### config.mk
export PLATFORM = asap7
export DESIGN_NAME = bist_engine
export DESIGN_NICKNAME = d
export VERILOG_FILES = /design/src/rtl/bist_engine.sv
export SDC_FILE = /design/constraint.sdc
export NUM_CORES = 1
export LEC_CHECK = 0
export ABC_AREA = 1
export BUFFER_PORTS_ARGS = -buffer_cell BUFx2_ASAP7_75t_R
export CAP_MARGIN = 30
export CORE_UTILIZATION = 40
export CORNER = BC
export CTS_BUF_LIST = BUFx4_ASAP7_75t_R BUFx8_ASAP7_75t_R BUFx16f_ASAP7_75t_R
export DETAILED_ROUTE_END_ITERATION = 12
export PLACE_DENSITY = 0.68
export SYNTH_ARGS = -nofsm -noshare
export SYNTH_HDL_FRONTEND = slang
export SYNTH_SLANG_ARGS = --single-unit
### constraint.sdc
# times in ps, capacitances in fF
create_clock -name clk -period 260 [get_ports clk]
set_input_delay 13 -clock clk [delete_from_list [all_inputs] [get_ports clk]]
set_output_delay 13 -clock clk [all_outputs]
set_load 5 [all_outputs]
### src/rtl/bist_engine.sv
// bist_engine: built-in self-test engine for one combinational or pipelined CUT.
//
// N_CH LFSR channels generate pattern words. These go to the CUT. The CUT
// responses are compacted into a MISR, and the final signature is compared
// with a golden value.
//
// Ports:
//   clk          clock, rising edge
//   rst_n        asynchronous active-low reset
//   start_i      run request, sampled in IDLE or DONE only
//   abort_i      synchronous abort back to IDLE (wins over start_i)
//   seeds_i      per-channel seeds, channel c at [c*LFSR_W +: LFSR_W]
//   golden_i     expected signature
//   pattern_o    registered pattern word to the CUT
//   pat_valid_o  pattern_o is a live test vector this cycle
//   resp_i       CUT response, CUT_LAT cycles after its pattern
//   signature_o  current MISR contents
//   busy_o       run in progress (RUN or FLUSH)
//   done_o       run complete, held until the next start
//   pass_o       signature matched golden on DONE entry
//
// Optional build macro: BIST_PHASE_SHIFT_EN
//   When defined, a phase shifter drives pattern_o:
//   channel c = lfsr[c] ^ rotl1(lfsr[(c+1) mod N_CH]).
//   When undefined, channel c = lfsr[c].
//
// state | meaning
// IDLE  | waiting for start, outputs quiet
// RUN   | presenting PAT_CNT patterns, LFSRs stepping
// FLUSH | draining CUT_LAT pipelined responses into the MISR
// DONE  | signature frozen, done/pass reported until next start

module bist_engine #(
  parameter int unsigned       N_CH      = 6,
  parameter int unsigned       LFSR_W    = 7,
  parameter logic [LFSR_W-1:0] LFSR_TAPS = 7'h60,
  parameter int unsigned       RESP_W    = 17,
  parameter int unsigned       SIG_W     = 10,
  parameter logic [SIG_W-1:0]  MISR_TAPS = 10'h240,
  parameter int unsigned       PAT_CNT   = 256,
  parameter int unsigned       CUT_LAT   = 1
) (
  input  logic                   clk,
  input  logic                   rst_n,
  input  logic                   start_i,
  input  logic                   abort_i,
  input  logic [N_CH*LFSR_W-1:0] seeds_i,
  input  logic [SIG_W-1:0]       golden_i,
  output logic [N_CH*LFSR_W-1:0] pattern_o,
  output logic                   pat_valid_o,
  input  logic [RESP_W-1:0]      resp_i,
  output logic [SIG_W-1:0]       signature_o,
  output logic                   busy_o,
  output logic                   done_o,
  output logic                   pass_o
);

  localparam int unsigned DW         = (CUT_LAT > 0) ? CUT_LAT : 1;
  localparam logic [15:0] CNT_LAST   = 16'(PAT_CNT - 1);
  localparam logic [2:0]  FLUSH_LAST = 3'(CUT_LAT - 1);

  typedef enum logic [1:0] {S_IDLE, S_RUN, S_FLUSH, S_DONE} state_e;
  typedef logic [N_CH-1:0][LFSR_W-1:0] lfsr_arr_t;

  state_e            state_q, state_d;
  lfsr_arr_t         lfsr_q, lfsr_d;
  logic [N_CH*LFSR_W-1:0] pattern_q, pattern_d;
  logic              pat_valid_q, pat_valid_d;
  logic [15:0]       cnt_q, cnt_d;
  logic [2:0]        flush_q, flush_d;
  logic [DW-1:0]     dly_q, dly_d;
  logic [SIG_W-1:0]  misr_q, misr_d;
  logic              pass_q, pass_d;
  logic              vdel;

  function automatic logic [LFSR_W-1:0] lfsr_next(input logic [LFSR_W-1:0] s);
    return {s[LFSR_W-2:0], ^(s & LFSR_TAPS)};
  endfunction

  function automatic logic [SIG_W-1:0] misr_next(input logic [SIG_W-1:0]  s,
                                                 input logic [RESP_W-1:0] r);
    logic [SIG_W-1:0] f;
    f = '0;
    for (int unsigned j = 0; j < RESP_W; j++) f[j % SIG_W] = f[j % SIG_W] ^ r[j];
    return {s[SIG_W-2:0], ^(s & MISR_TAPS)} ^ f;
  endfunction

  function automatic logic [N_CH*LFSR_W-1:0] shape(input lfsr_arr_t l);
    lfsr_arr_t p;
`ifdef BIST_PHASE_SHIFT_EN
    for (int unsigned c = 0; c < N_CH; c++) begin
      p[c] = l[c] ^ {l[(c+1) % N_CH][LFSR_W-2:0], l[(c+1) % N_CH][LFSR_W-1]};
    end
`else
    p = l;
`endif
    return p;
  endfunction

  // Delayed valid: with zero latency the response belongs to the current pattern.
  assign vdel = (CUT_LAT == 0) ? pat_valid_q : dly_q[DW-1];

  always_comb begin
    logic [LFSR_W-1:0] seed;
    state_d     = state_q;
    lfsr_d      = lfsr_q;
    pattern_d   = pattern_q;
    pat_valid_d = 1'b0;
    cnt_d       = cnt_q;
    flush_d     = flush_q;
    dly_d       = DW'({dly_q, pat_valid_q});
    misr_d      = vdel ? misr_next(misr_q, resp_i) : misr_q;
    pass_d      = pass_q;
    seed        = '0;

    unique case (state_q)
      S_IDLE, S_DONE: begin
        if (start_i) begin
          for (int unsigned c = 0; c < N_CH; c++) begin
            seed      = seeds_i[c*LFSR_W +: LFSR_W];
            // an all-zero LFSR would lock up, so substitute all-ones
            lfsr_d[c] = (seed == '0) ? '1 : seed;
          end
          pattern_d   = shape(lfsr_d);
          pat_valid_d = 1'b1;
          misr_d      = '0;
          cnt_d       = '0;
          dly_d       = '0;
          pass_d      = 1'b0;
          state_d     = S_RUN;
        end
      end
      S_RUN: begin
        for (int unsigned c = 0; c < N_CH; c++) lfsr_d[c] = lfsr_next(lfsr_q[c]);
        if (cnt_q == CNT_LAST) begin
          flush_d = '0;
          state_d = (CUT_LAT == 0) ? S_DONE : S_FLUSH;
        end else begin
          cnt_d       = cnt_q + 16'd1;
          pattern_d   = shape(lfsr_d);
          pat_valid_d = 1'b1;
        end
      end
      S_FLUSH: begin
        if (flush_q == FLUSH_LAST) state_d = S_DONE;
        else                       flush_d = flush_q + 3'd1;
      end
      default: state_d = S_IDLE;
    endcase

    // pass compares the signature including the final response folded this edge
    if (state_d == S_DONE && state_q != S_DONE) pass_d = (misr_d == golden_i);

    if (abort_i) begin
      state_d     = S_IDLE;
      lfsr_d      = lfsr_q;
      pattern_d   = pattern_q;
      pat_valid_d = 1'b0;
      cnt_d       = cnt_q;
      flush_d     = flush_q;
      dly_d       = '0;
      misr_d      = misr_q;
      pass_d      = 1'b0;
    end
  end

  always_ff @(posedge clk or negedge rst_n) begin
    if (!rst_n) begin
      state_q     <= S_IDLE;
      lfsr_q      <= '0;
      pattern_q   <= '0;
      pat_valid_q <= 1'b0;
      cnt_q       <= '0;
      flush_q     <= '0;
      dly_q       <= '0;
      misr_q      <= '0;
      pass_q      <= 1'b0;
    end else begin
      state_q     <= state_d;
      lfsr_q      <= lfsr_d;
      pattern_q   <= pattern_d;
      pat_valid_q <= pat_valid_d;
      cnt_q       <= cnt_d;
      flush_q     <= flush_d;
      dly_q       <= dly_d;
      misr_q      <= misr_d;
      pass_q      <= pass_d;
    end
  end

  assign pattern_o   = pattern_q;
  assign pat_valid_o = pat_valid_q;
  assign signature_o = misr_q;
  assign busy_o      = (state_q == S_RUN) || (state_q == S_FLUSH);
  assign done_o      = (state_q == S_DONE);
  assign pass_o      = pass_q;

endmodule

Word-level counts from Yosys, hierarchy flattened
Index checks and enable logic that the tools add are counted.
- input bits: 73
- memory bits (read-only): 0
- latch bits: 0
- register bits after elaboration: 118
- bits in writable memories: 0
- memories: 0
- output and inout bits: 56
- logic and storage cells: 97
- equality and inequality tests: 11
- bitwise operators: 9
- divide/modulo/power cells: 0
- magnitude comparators: 0
- add/subtract/negate cells: 2
- $mul: 0
- multiplexer cells: 35
- reduce and logical (&&, ||, !) cells: 26
- shift operators: 0
- operator list (operator ; count):
    42-bit one-hot mux with 2 select lines ; 2
    42-bit two-way mux ; 2
    7-bit zero test ; 6
    7-bit two-way mux ; 6
    7-bit parity ; 6
    16-bit two-way mux ; 2
    16-bit one-hot mux with 2 select lines ; 1
    10-bit two-way mux ; 3
    16-bit by 1-bit adder with 16-bit output, second input constant ; 1
    16-bit by 8-bit == test with 1-bit output, second input constant ; 1
    10-bit == test ; 1
    1-bit two-way mux ; 10
    2-bit inequality test, second input constant ; 5
    10-bit parity ; 1
    10-bit XOR ; 1
    2-bit two-way mux ; 4
    4-bit AND reduction ; 2
    1-bit XOR ; 7
    2-bit == test, second input constant ; 3
    3-bit two-way mux ; 2
    2-bit one-hot mux with 3 select lines ; 1
    3-bit one-hot mux with 2 select lines ; 1
    3-bit nonzero test ; 2
    2-bit nonzero test ; 2
    11 further kinds ; 11

Longest topological paths before layout
Gate-level depths: netlist (run 1).
- word-level depth: 8
- gate-level depth with buffers: 10
- mapped depth without buffers: 10

Least setup slack after synthesis (run 1)
Ideal clock, no wire load.
- kind: register to register
- start: register state_q[1]
- end: register cnt_q[11]
- buffers on the path: 2
- data arrival time: 210.9 ps
- library setup time: 15.3 ps
- period minus slack after synthesis: 226.2 ps
- data required time: 244.7 ps
- slack: 33.8 ps
- stages on the path, launching flop included: 11
- cells stage by stage: DFFASRHQNx1 BUFx3 XNOR2x2 NAND2x2 NAND2x2 NAND2x2 NOR2x2 INVx2 BUFx3 NAND2x1 OAI21x1
- longest elaborated chain between the ends: 4
- elaborated cells on any way between the ends: 9
- classes of those cells: eq/ne (4); mux (1); reduce/logical (4)
- RTL lines (what ; RTL line ; text):
    from (decl) ; 65 ; state_e state_q, state_d;
    from (signal assigned) ; 179 ; state_q <= state_d;
    2-bit == test or 2-bit zero test (tied branches) ; 116 ; unique case (state_q)
    2-bit OR reduction ; 116 ;
    2-bit inequality test (no source line) or 2-bit nonzero test (tied branches) ; -- ;
    4-bit AND reduction (no source line) ; -- ;
    to (signal assigned) ; 183 ; cnt_q <= cnt_d;
    to (decl) ; 69 ; logic [15:0] cnt_q, cnt_d;
Several ways; a longest one is shown, not always the timed one.
A chain may end at the register's enable or synchronous reset.

Final worst setup path (run 1)
- start: register cnt_q[1]
- end: register pattern_q[15] (netlist: pattern_o[15])
- longest elaborated chain between the ends: 3
- RTL lines (what ; RTL line ; text):
    16-bit by 8-bit == test with 1-bit output ; 135 ; if (cnt_q == CNT_LAST) begin
    2-bit inequality test (no source line) ; -- ;
    4-bit AND reduction (no source line) ; -- ;
    to (signal assigned) ; 181 ; pattern_q <= pattern_d;
    to (decl) ; 67 ; logic [N_CH*LFSR_W-1:0] pattern_q, pattern_d;
Every way passes these cells.

==> qor.txt, run 1 <==
Status -> complete, no violations
Setup TNS -> 0 ps
Top cells by area, synth -> DFFASRHQNx1 43%, AOI21x1 12%, NOR2x1 9.6%
I/O Buffers -> 128
CTS tree -> built
Reg clk slew, reported paths -> 10 ps
Worst EP arrival -> 314 ps
Share of the synthesized area in the top cell type -> 43.30%
Core area -> 255.5 sq um
Grt ovf -> 0
DRT antenna net count -> 0
Max Clk Rate -> 3970 MHz
Final hold violations -> 0
CTS sink count -> 118
Crit Path Category -> reg -> reg
Syn_area_per_cell -> 0.1409 sq um
Maximum level of the CTS H-tree -> 4
Starting Density -> 40.43%
Most used DFF post-synth -> DFFASRHQNx1
Layout cell share with drive strength beyond 1 -> 41.86%
First-pass GRT wire length -> 3751 um
Gr usage total -> 8.765%
Leak Pwr -> 76.79 nW
Total power -> 2.891 mW
Final min period -> 251.9 ps
Least-Margin Pin Slew -> 107.5 ps
VDD IR max -> 0.007032 V
Root buffer cell -> BUFx4
Final Cycle Share -> 96.88%
Pin count of the biggest net entering global routing -> 74
Setup slack, reg-to-reg -> 8 ps
Skew final -> 5.714 ps
Post-DP HPWL -> 1543 um
Detailed Route WL -> 2286 um
Hold EP -> pattern_o[4]$_DFFE_PN0P_
Die H -> 18.07 um
Vias in the first global route -> 7976
M2 Wirelength -> 852 um
Crit path max fanout -> 44
Reg2reg end -> pattern_o[15]$_DFFE_PN0P_
Yosys cell types -> 31
DR pass1 iterations -> 4
Worst Hold Slack -> 1.304 ps
Mapped Area -> 103.3 sq um
Fin. max-slew vios -> 0
Routability cong. -> 0.5523
Cell depth of the worst min-delay path -> 7
Die ar. -> 326.5 sq um
DR iter-0 viols -> 135
Antenna Cells -> 0
Worst Reg-to-Reg Cells -> 9
Crit end category -> flip-flop
Post-synthesis sequential area ratio -> 43.30%
FP Rows -> 59
Post-layout util -> 56.87%
Top post-synthesis cells by count -> 118 x DFFASRHQNx1, 113 x NOR2x1, 105 x AOI21x1
Worst-Skew Late Latency -> 78 ps
I/O Pins -> 129
Reg2reg start -> cnt_q[1]$_DFFE_PN0P_
Power Dens Cells -> 19900 nW/um^2
Synthesized flop and latch total -> 118
Final nets -> 1288
Wire length on M3 -> 1171 um
Setup violations, final -> 0
Vias/cell -> 6.147
Worst path required time -> 322 ps
Worst min path class -> in -> reg
Wire length per cell -> 1.698 um
Ys Warns -> 1
MaxCap Viol Count -> 0
Max_slew headroom -> 66.41%
TritonCTS Buffers -> 17
Post-synth ARST share -> 100.0%
Layout overhead on the synthesized area -> 40.66%
CTS max path bufs -> 2
Post-route DRC violation count -> 0
Post-synth top area cell -> DFFASRHQNx1
M4 Wirelength -> 194 um
Mapped Cells -> 733
Most frequent cell after synthesis -> DFFASRHQNx1
Die X -> 18.07 um
CP startpoint kind -> flip-flop
Worst setup margin -> 8.109 ps
Worst slack, placed -> 17.74 ps
Via total after detailed routing -> 8274
Min-delay src -> seeds_i[4]
through the flow:
stage / std cells / cell area [sq um]
floorplan: 850 / 108.4
global placement: 1080 / 121.1
detailed placement: 1080 / 121.1
CTS: 1335 / 144.1
global route: 1346 / 145.3
finish: 1346 / 145.3
final cells by class:
type	instances	area, sq um
clock buffer	24	6.240
tap	118	3.441
fill	1243	110.2
clock inverter	8	0.5686
tie	118	5.161
inverter	96	4.243
multi-input combinational	479	51.15
timing repair buffer	385	29.77
sequential	118	44.73
worst max-delay path: stages, from the launching register on:
cell         delay (ps)
DFFASRHQNx1          50
OR4x1                28
NOR2x2               14
NAND2x1              17
NOR2x1               16
NOR2x2               17
BUFx24               24
NOR2x2               15
AOI21x1              11
BUFx2                16
flip-flops by register name (all words and copies together) (netlist names):
| name | flops |
|---|---|
| lfsr_q | 42 |
| pattern_o | 42 |
| cnt_q | 16 |
| signature_o | 10 |
| flush_q | 3 |
| state_q | 2 |
| dly_q | 1 |
| pass_o | 1 |
| pat_valid_o | 1 |
power breakdown:
group	switching [mW]	internal, mW	total [mW]
combinational	0.540	0.431	0.971
sequential	0.0834	0.784	0.867
clock	0.344	0.709	1.05
what timing repair did:
action / CTS / global route
setup buffers: 0 / 9
hold buffers: 223 / 2
setup endpoints to repair: 0 / 37
resized for setup: 0 / 5
endpoints found under the hold margin: 217 / 2
placed cells by master, fill, tap and decap left out:
master / instances
OR3x1: 1
TIEHIx1: 118
AO22x1: 31
NAND3x1: 7
BUFx4: 4
AO21x1: 32
XNOR2x2: 12
NAND2x2: 3
BUFx10: 2
BUFx24: 2
BUFx6f: 5
AOI21x1: 105
INVx2: 5
NOR2x1: 111
NOR3x1: 2
NAND2x1: 29
DFFASRHQNx1: 118
BUFx2: 352
AO32x1: 6
OAI22x1: 3
INVx1: 93
AND2x2: 50
OAI21x1: 28
NOR2x2: 5
BUFx16f: 16
AOI211x1: 1
AOI221x1: 1
BUFx3: 24
AND3x1: 8
OR4x1: 17
INVx3: 5
INVx4: 1
OR2x2: 4
OA21x2: 5
XOR2x2: 15
AND4x1: 3
BUFx8: 4
how the worst max path moves through the flow:
stage | slack [ps] | end | from | depth (start not counted)
2_1_floorplan | 34 | cnt_q[11]$_DFFE_PN0P_ | state_q[1]$_DFF_PN0_ | 10
3_3_place_gp | 23 | cnt_q[3]$_DFFE_PN0P_ | state_q[1]$_DFF_PN0_ | 9
3_5_place_dp | 18 | cnt_q[3]$_DFFE_PN0P_ | state_q[1]$_DFF_PN0_ | 9
4_1_cts | 2 | lfsr_q[17]$_DFFE_PN0P_ | state_q[1]$_DFF_PN0_ | 10
5_1_grt | -1 | pattern_o[15]$_DFFE_PN0P_ | cnt_q[1]$_DFFE_PN0P_ | 9
6_report | 8 | pattern_o[15]$_DFFE_PN0P_ | cnt_q[1]$_DFFE_PN0P_ | 9
routing by layer:
metal	track usage, %	share of wire, %	vias to the layer above
M1	-	-	3239
M2	19.47	37	4531
M3	18.49	51	414
M4	2.457	8.5	90
M5	2.329	2.9	0
M6	0	0	0
M7	0	0	-
cells by family (layout without fill, tap and decap cells):
kind of cell | Yosys count | after routing | share of synthesized area [%]
flops | 118 | 118 | 43.30
other cells | 1 | 118 | 0.04234
simple gates | 240 | 240 | 21.58
xor+xnor | 27 | 27 | 4.192
compound gates | 212 | 212 | 23.63
buf+inv | 135 | 513 | 7.255
Note: power is estimated with default switching activity, not from simulation.
==> run 2: changes to the inputs <==
--- a/config.mk
+++ b/config.mk
@@ -12,7 +12,6 @@
 export CORNER = BC
 export CTS_BUF_LIST = BUFx4_ASAP7_75t_R BUFx8_ASAP7_75t_R BUFx16f_ASAP7_75t_R
 export DETAILED_ROUTE_END_ITERATION = 12
-export PLACE_DENSITY = 0.68
 export SYNTH_ARGS = -nofsm -noshare
 export SYNTH_HDL_FRONTEND = slang
 export SYNTH_SLANG_ARGS = --single-unit
==> run 2 against run 1 <==
Effect of this change: routed wire length is 2.1% lower; first-iteration DRC count rose by 24%; clock skew is 0.84 ps lower; maximum frequency down 5.8%; global-route usage fell by 0.21 points; the flow now finishes with violations (negative setup slack); largest power group unchanged; via count barely moved; critical endpoint is now pattern_o[11]$_DFFE_PN0P_; clock power about the same; critical path depth is 1 higher; final area grew 0.36%.
==> qor.txt, run 2 (synthesis results as in run 1) <==
CP startpoint -> state_q[0]$_DFF_PN0_
Fin. max-slew vios -> 0 (unchanged)
Pin count of the biggest net entering global routing -> 79 (+6.8%)
I/O Buffers -> 128 (unchanged)
MaxCap Viol Count -> 0 (unchanged)
Fin cells -> 1360 (+1.0%)
Placed Instances -> 1084 (+0.37%)
Worst min path class -> in -> async
Crit end category -> flip-flop
Die X -> 18.07 um (unchanged)
Final hold violations -> 0 (unchanged)
Die ar. -> 326.5 sq um (unchanged)
Worst Reg-to-Reg Cells -> 10 (+1)
Worst-Skew Late Latency -> 78 ps (about the same)
Reg clk slew, reported paths -> 10 ps (about the same)
TritonCTS Buffers -> 17 (unchanged)
Post-route DRC violation count -> 0 (unchanged)
Routability cong. -> 0.5404 (-2.2%)
Root buffer cell -> BUFx4
Most used cell, CP -> NAND2x2
Grt ovf -> 0 (unchanged)
DRT antenna net count -> 0 (unchanged)
Starting Density -> 40.43% (unchanged)
Worst slack, placed -> 21.22 ps (+3.480 ps)
Maximum level of the CTS H-tree -> 4 (unchanged)
Core area -> 255.5 sq um (unchanged)
Final Cycle Share -> 102.8% (+5.9 points)
Reg2reg start -> state_q[0]$_DFF_PN0_
Wire length per cell -> 1.646 um (-3.1%)
Setup violations, final -> 3 (+3)
CP startpoint kind -> flip-flop
FP Rows -> 59 (unchanged)
Most frequent cells in the layout -> 367 x BUFx2, 118 x DFFASRHQNx1, 118 x TIEHIx1, 111 x NOR2x1, 105 x AOI21x1
Commonest non-fill, non-tap cell in the layout -> BUFx2
Power Dens Cells -> 19720 nW/um^2 (-0.89%)
Max Clk Rate -> 3741 MHz (-5.8%)
Status -> finished with violations
Vias/cell -> 6.088 (-0.96%)
Gr usage total -> 8.552% (-0.21 points)
DR iter-0 viols -> 168 (+24%)
Final nets -> 1302 (+1.1%)
FILL cells -> 1412 (+14%)
Die H -> 18.07 um (unchanged)
Max_slew headroom -> 39.96% (-26 points)
Crit path max fanout -> 39 (-11%)
Worst-path cell chain -> BUFx3, XNOR2x2, NAND2x2, NAND2x2, NAND2x2, NOR2x2, BUFx24, NOR2x2, AOI21x1, BUFx2
Final min period -> 267.3 ps (+15.43 ps)
Leak Pwr -> 76.58 nW (-0.26%)
Layout overhead on the synthesized area -> 41.17%
Via total after detailed routing -> 8280 (+0.073%)
Failing checks -> negative setup slack
Crit Path Category -> reg -> reg
CTS tree -> built
Setup TNS -> -17.70 ps (-17.70 ps)
CTS sink count -> 118 (unchanged)
Least-Margin Pin Slew -> 192.1 ps (+84.64 ps)
Crit-path max cell delay -> 50 ps (about the same)
Post-DP HPWL -> 1529 um (-0.91%)
Vias in the first global route -> 7928 (-0.60%)
I/O Pins -> 129 (unchanged)
Antenna Cells -> 0 (unchanged)
Detailed Route WL -> 2238 um (-2.1%)
Worst setup margin -> -7.324 ps (-15.43 ps)
CTS max path bufs -> 2 (unchanged)
DR pass1 iterations -> 3 (-1)
Crit-path slowest cell -> DFFASRHQNx1
Worst path required time -> 323 ps (about the same)
Worst EP arrival -> 330 ps (+16 ps)
Layout cell share with drive strength beyond 1 -> 42.51% (+0.66 points)
First-pass GRT wire length -> 3640 um (-3.0%)
Skew final -> 4.879 ps (-0.8353 ps)
VDD IR max -> 0.007593 V (+8.0%)
-- run 2: cell count changes in the layout (fill, tap and decap cells not counted), sizes merged --
cell and change:
INV +4, BUF +10
-- run 2: final cells by class --
class	count	area (sq um)	share of cell area [%]
multi-input cells	479	51.15	35.07
flip-flops and latches	118	44.73	30.67
repair buffers	399	30.43	20.87
clock buffers	20	5.759	3.949
tie cells	118	5.161	3.539
inverters	96	4.243	2.909
well taps	118	3.441	2.360
clock inverters	12	0.9185	0.6299
-- run 2: through the flow --
stage | hold slack [ps] | cell area, sq um | util, % | total power, mW
3_5_place_dp | 35.59 | 121.0 | 47.34 | 1.724
6_report | 2.263 | 145.8 | 57.08 | 2.876
4_1_cts | -15.76 | 144.3 | 56.46 | 2.877
2_1_floorplan | -3.904 | 108.4 | - | 1.540
5_1_grt | 0.7504 | 145.8 | 57.08 | 2.963
3_3_place_gp | 35.25 | 121.0 | 47.34 | 1.723
-- run 2: where the power goes --
group	leakage [nW]	switching (mW)	total [mW]	internal (mW)
clock	6.39	0.355	1.03	0.673
sequential	13.9	0.0811	0.866	0.785
combinational	56.3	0.540	0.983	0.442
total	76.6	0.976	2.88	1.90
-- run 2: final timing paths --
| kind | endpoint | slack (ps) |
|---|---|---|
| setup / recovery | pattern_o[11]$_DFFE_PN0P_ | -7 |
| hold / removal | pattern_o[36]$_DFFE_PN0P_ | 2 |
| setup reg to reg | pattern_o[11]$_DFFE_PN0P_ | -7 |
| hold reg to reg | cnt_q[2]$_DFFE_PN0P_ | 43 |
| max in group asynchronous | signature_o[1]$_DFFE_PN0N_ | 193 |
| min in group clk | signature_o[8]$_DFFE_PN0N_ | 3 |
-- run 2: what timing repair did --
action | in CTS | in global routing
endpoints found under the setup margin | 0 | 8
hold buffers | 228 | 12
setup buffers | 0 | 4
resized for setup | 0 | 6
hold endpoints to repair | 170 | 2
-- run 2: per-layer routing --
metal / GRT usage [%] / part of all wire, % / wire length, um / vias to the layer above
M7: 0 / 0 / 0 / -
M6: 0 / 0 / 0 / 0
M5: 2.665 / 3.5 / 78 / 0
M4: 2.373 / 7.2 / 162 / 88
M3: 17.64 / 50 / 1116 / 356
M2: 19.16 / 39 / 880 / 4569
M1: - / - / - / 3267
-- run 2: worst max-delay path, delay by kind of cell, from the launching register on --
kind,cells,cell delay [ps]
AOI/OAI and AO/OA,1,12
xor gates and xnor gates,1,29
buffers and inverters,3,61
DFF,1,50
and+or+nand+nor,5,65
==> run 3: changes to the inputs <==
--- a/config.mk
+++ b/config.mk
@@ -6,7 +6,7 @@
 export NUM_CORES = 1
 export LEC_CHECK = 0
 export ABC_AREA = 1
-export BUFFER_PORTS_ARGS = -buffer_cell BUFx2_ASAP7_75t_R
+export BUFFER_PORTS_ARGS = -buffer_cell BUFx3_ASAP7_75t_R
 export CAP_MARGIN = 30
 export CORE_UTILIZATION = 40
 export CORNER = BC
==> run 3 against run 2 <==
Effect of this change: the run still ends with negative setup slack unresolved; via count grew 1.5%; global-route usage grew 0.23 points; sequential power shrank 0.5%; sequential cell count is the same; final area grew 2.1%; hold slack lost 0.15 ps; setup slack gained 6.1 ps.
==> qor.txt, run 3 (synthesis results as in run 1) <==
Wire length on M3 -> 1173 um (+5.1%)
Post-route DRC violation count -> 0 (unchanged)
TritonCTS Buffers -> 17 (unchanged)
Crit end category -> flip-flop
Vias in the first global route -> 8010 (+1.0%)
Least-Margin Pin Slew -> 171.2 ps (-20.96 ps)
Skew final -> 5.076 ps (+0.1974 ps)
Setup violations, final -> 1 (-2)
Via total after detailed routing -> 8407 (+1.5%)
Reg2reg start -> state_q[0]$_DFF_PN0_
CTS sink count -> 118 (unchanged)
I/O Buffers -> 128 (unchanged)
First-pass GRT wire length -> 3740 um (+2.7%)
Setup slack, reg-to-reg -> -1 ps (+6 ps)
Final Cycle Share -> 100.5% (-2.4 points)
Vias/cell -> 6.123 (+0.57%)
Cell family with most CP delay -> buffers and inverters
CTS tree -> built
Crit-path slowest cell -> DFFASRHQNx1
Failing checks -> negative setup slack
Root buffer cell -> BUFx4
Wire length per cell -> 1.693 um (+2.9%)
Worst-path cell chain -> BUFx3, NOR2x2, BUFx12f, NOR2x1, BUFx2, AO22x1, BUFx2, BUFx2, AOI21x1, BUFx2
Leak Pwr -> 81.46 nW (+6.4%)
M4 Wirelength -> 164 um (+1.2%)
Reg clk slew, reported paths -> 10 ps (about the same)
Gr usage total -> 8.778% (+0.23 points)
M2 Wirelength -> 914 um (+3.9%)
Post-DP HPWL -> 1514 um (-0.99%)
Max Clk Rate -> 3829 MHz (+2.3%)
Worst min path class -> in -> async
DR pass1 iterations -> 4 (+1)
Worst setup margin -> -1.189 ps (+6.135 ps)
Routability cong. -> 0.5436 (+0.59%)
Worst-Skew Late Latency -> 78 ps (about the same)
CP startpoint kind -> flip-flop
Crit path max fanout -> 78 (+100%)
MaxCap Viol Count -> 0 (unchanged)
Status -> finished with violations
Antenna Cells -> 0 (unchanged)
Grt ovf -> 0 (unchanged)
Most used cell, CP -> BUFx2
Total power -> 2.925 mW (+1.7%)
WP buf/inv -> 6 (+3)
Crit Path Category -> reg -> reg
Layout cell share with drive strength beyond 1 -> 43.59% (+1.1 points)
Die H -> 18.07 um (unchanged)
Final hold violations -> 0 (unchanged)
DR iter-0 viols -> 193 (+15%)
I/O Pins -> 129 (unchanged)
Fin. max-slew vios -> 0 (unchanged)
Core area -> 255.5 sq um (unchanged)
FP Rows -> 59 (unchanged)
Final nets -> 1316 (+1.1%)
Crit-path max cell delay -> 44 ps (-6 ps)
Layout overhead on the synthesized area -> 44.18%
Power Dens Cells -> 19640 nW/um^2 (-0.42%)
Commonest non-fill, non-tap cell in the layout -> BUFx2
Reg2reg end -> lfsr_q[9]$_DFFE_PN0P_
DRT antenna net count -> 0 (unchanged)
Area post-placement -> 122.7 sq um (+1.4%)
Starting Density -> 40.43% (unchanged)
Maximum level of the CTS H-tree -> 4 (unchanged)
Post-Layout Inst Area -> 148.9 sq um (+2.1%)
Die ar. -> 326.5 sq um (unchanged)
Pin count of the biggest net entering global routing -> 79 (unchanged)
Final min period -> 261.2 ps (-6.135 ps)
Die X -> 18.07 um (unchanged)
Worst EP arrival -> 323 ps (-7 ps)
VDD IR max -> 0.007468 V (-1.6%)
Detailed Route WL -> 2325 um (+3.9%)
Worst Reg-to-Reg Cells -> 10 (unchanged)
CTS max path bufs -> 2 (unchanged)
Worst path required time -> 322 ps (about the same)
Most frequent cells in the layout -> 243 x BUFx2, 163 x BUFx3, 118 x DFFASRHQNx1, 118 x TIEHIx1, 108 x NOR2x1
Max_slew headroom -> 46.51% (+6.6 points)
[run 3: stage by stage]
step / TNS [ps] / utilization (%) / setup slack [ps] / hold slack, ps / std cells
after global routing: -2.459 / 58.29 / -2.173 / 1.279 / 1373
after CTS: 0 / 57.00 / 7.906 / -16.59 / 1338
final: -1.189 / 58.29 / -1.189 / 2.117 / 1373
after floorplan: 0 / - / 33.80 / -3.904 / 850
after detailed placement: 0 / 48.02 / 18.56 / 33.79 / 1082
after global placement: 0 / 48.02 / 21.81 / 33.35 / 1082
[run 3: timing repair]
action	4_1_cts	5_1_grt
endpoints found under the setup margin	0	30
hold buffers	225	19
hold endpoints to repair	171	4
setup buffers	0	17
gates resized for setup	0	12
[run 3: worst register-to-register path, stage by stage (launching register included)]
cell	delay, ps
DFFASRHQNx1	44
BUFx3	20
NOR2x2	14
BUFx12f	21
NOR2x1	60
BUFx2	18
AO22x1	17
BUFx2	14
BUFx2	15
AOI21x1	9
BUFx2	14
[run 3: power breakdown]
group	internal (mW)	switching [mW]	leakage, nW
combinational	0.490	0.555	61.3
clock	0.676	0.343	6.25
sequential	0.784	0.0771	13.9
total	1.95	0.975	81.5
[run 3: cell type report]
cell class | instances | area (sq um)
clock buffers | 22 | 5.890
inverters | 96 | 4.272
tie cells | 118 | 5.161
well taps | 118 | 3.441
flip-flops and latches | 118 | 44.73
clock inverters | 9 | 0.6415
multi-input cells | 479 | 51.39
fillers | 1403 | 106.6
repair buffers | 413 | 33.40
[run 3: worst max-delay path by stage]
stage | slack, ps | from | endpoint | depth (start not counted)
final | -1 | state_q[0]$_DFF_PN0_ | lfsr_q[9]$_DFFE_PN0P_ | 10
after global routing | -2 | state_q[0]$_DFF_PN0_ | lfsr_q[9]$_DFFE_PN0P_ | 10
after CTS | 8 | cnt_q[1]$_DFFE_PN0P_ | pattern_o[15]$_DFFE_PN0P_ | 9
after detailed placement | 19 | cnt_q[1]$_DFFE_PN0P_ | cnt_q[0]$_DFFE_PN0P_ | 8
after global placement | 22 | cnt_q[1]$_DFFE_PN0P_ | cnt_q[0]$_DFFE_PN0P_ | 8
after floorplan | 34 | state_q[1]$_DFF_PN0_ | cnt_q[11]$_DFFE_PN0P_ | 10
[run 3: per-layer routing]
layer  share of wire [%]  GRT usage [%]
M2                    39          20.18
M3                    50          18.06
M4                   7.1          2.144
M5                   3.1          2.553
M6                     0              0
M7                     0              0
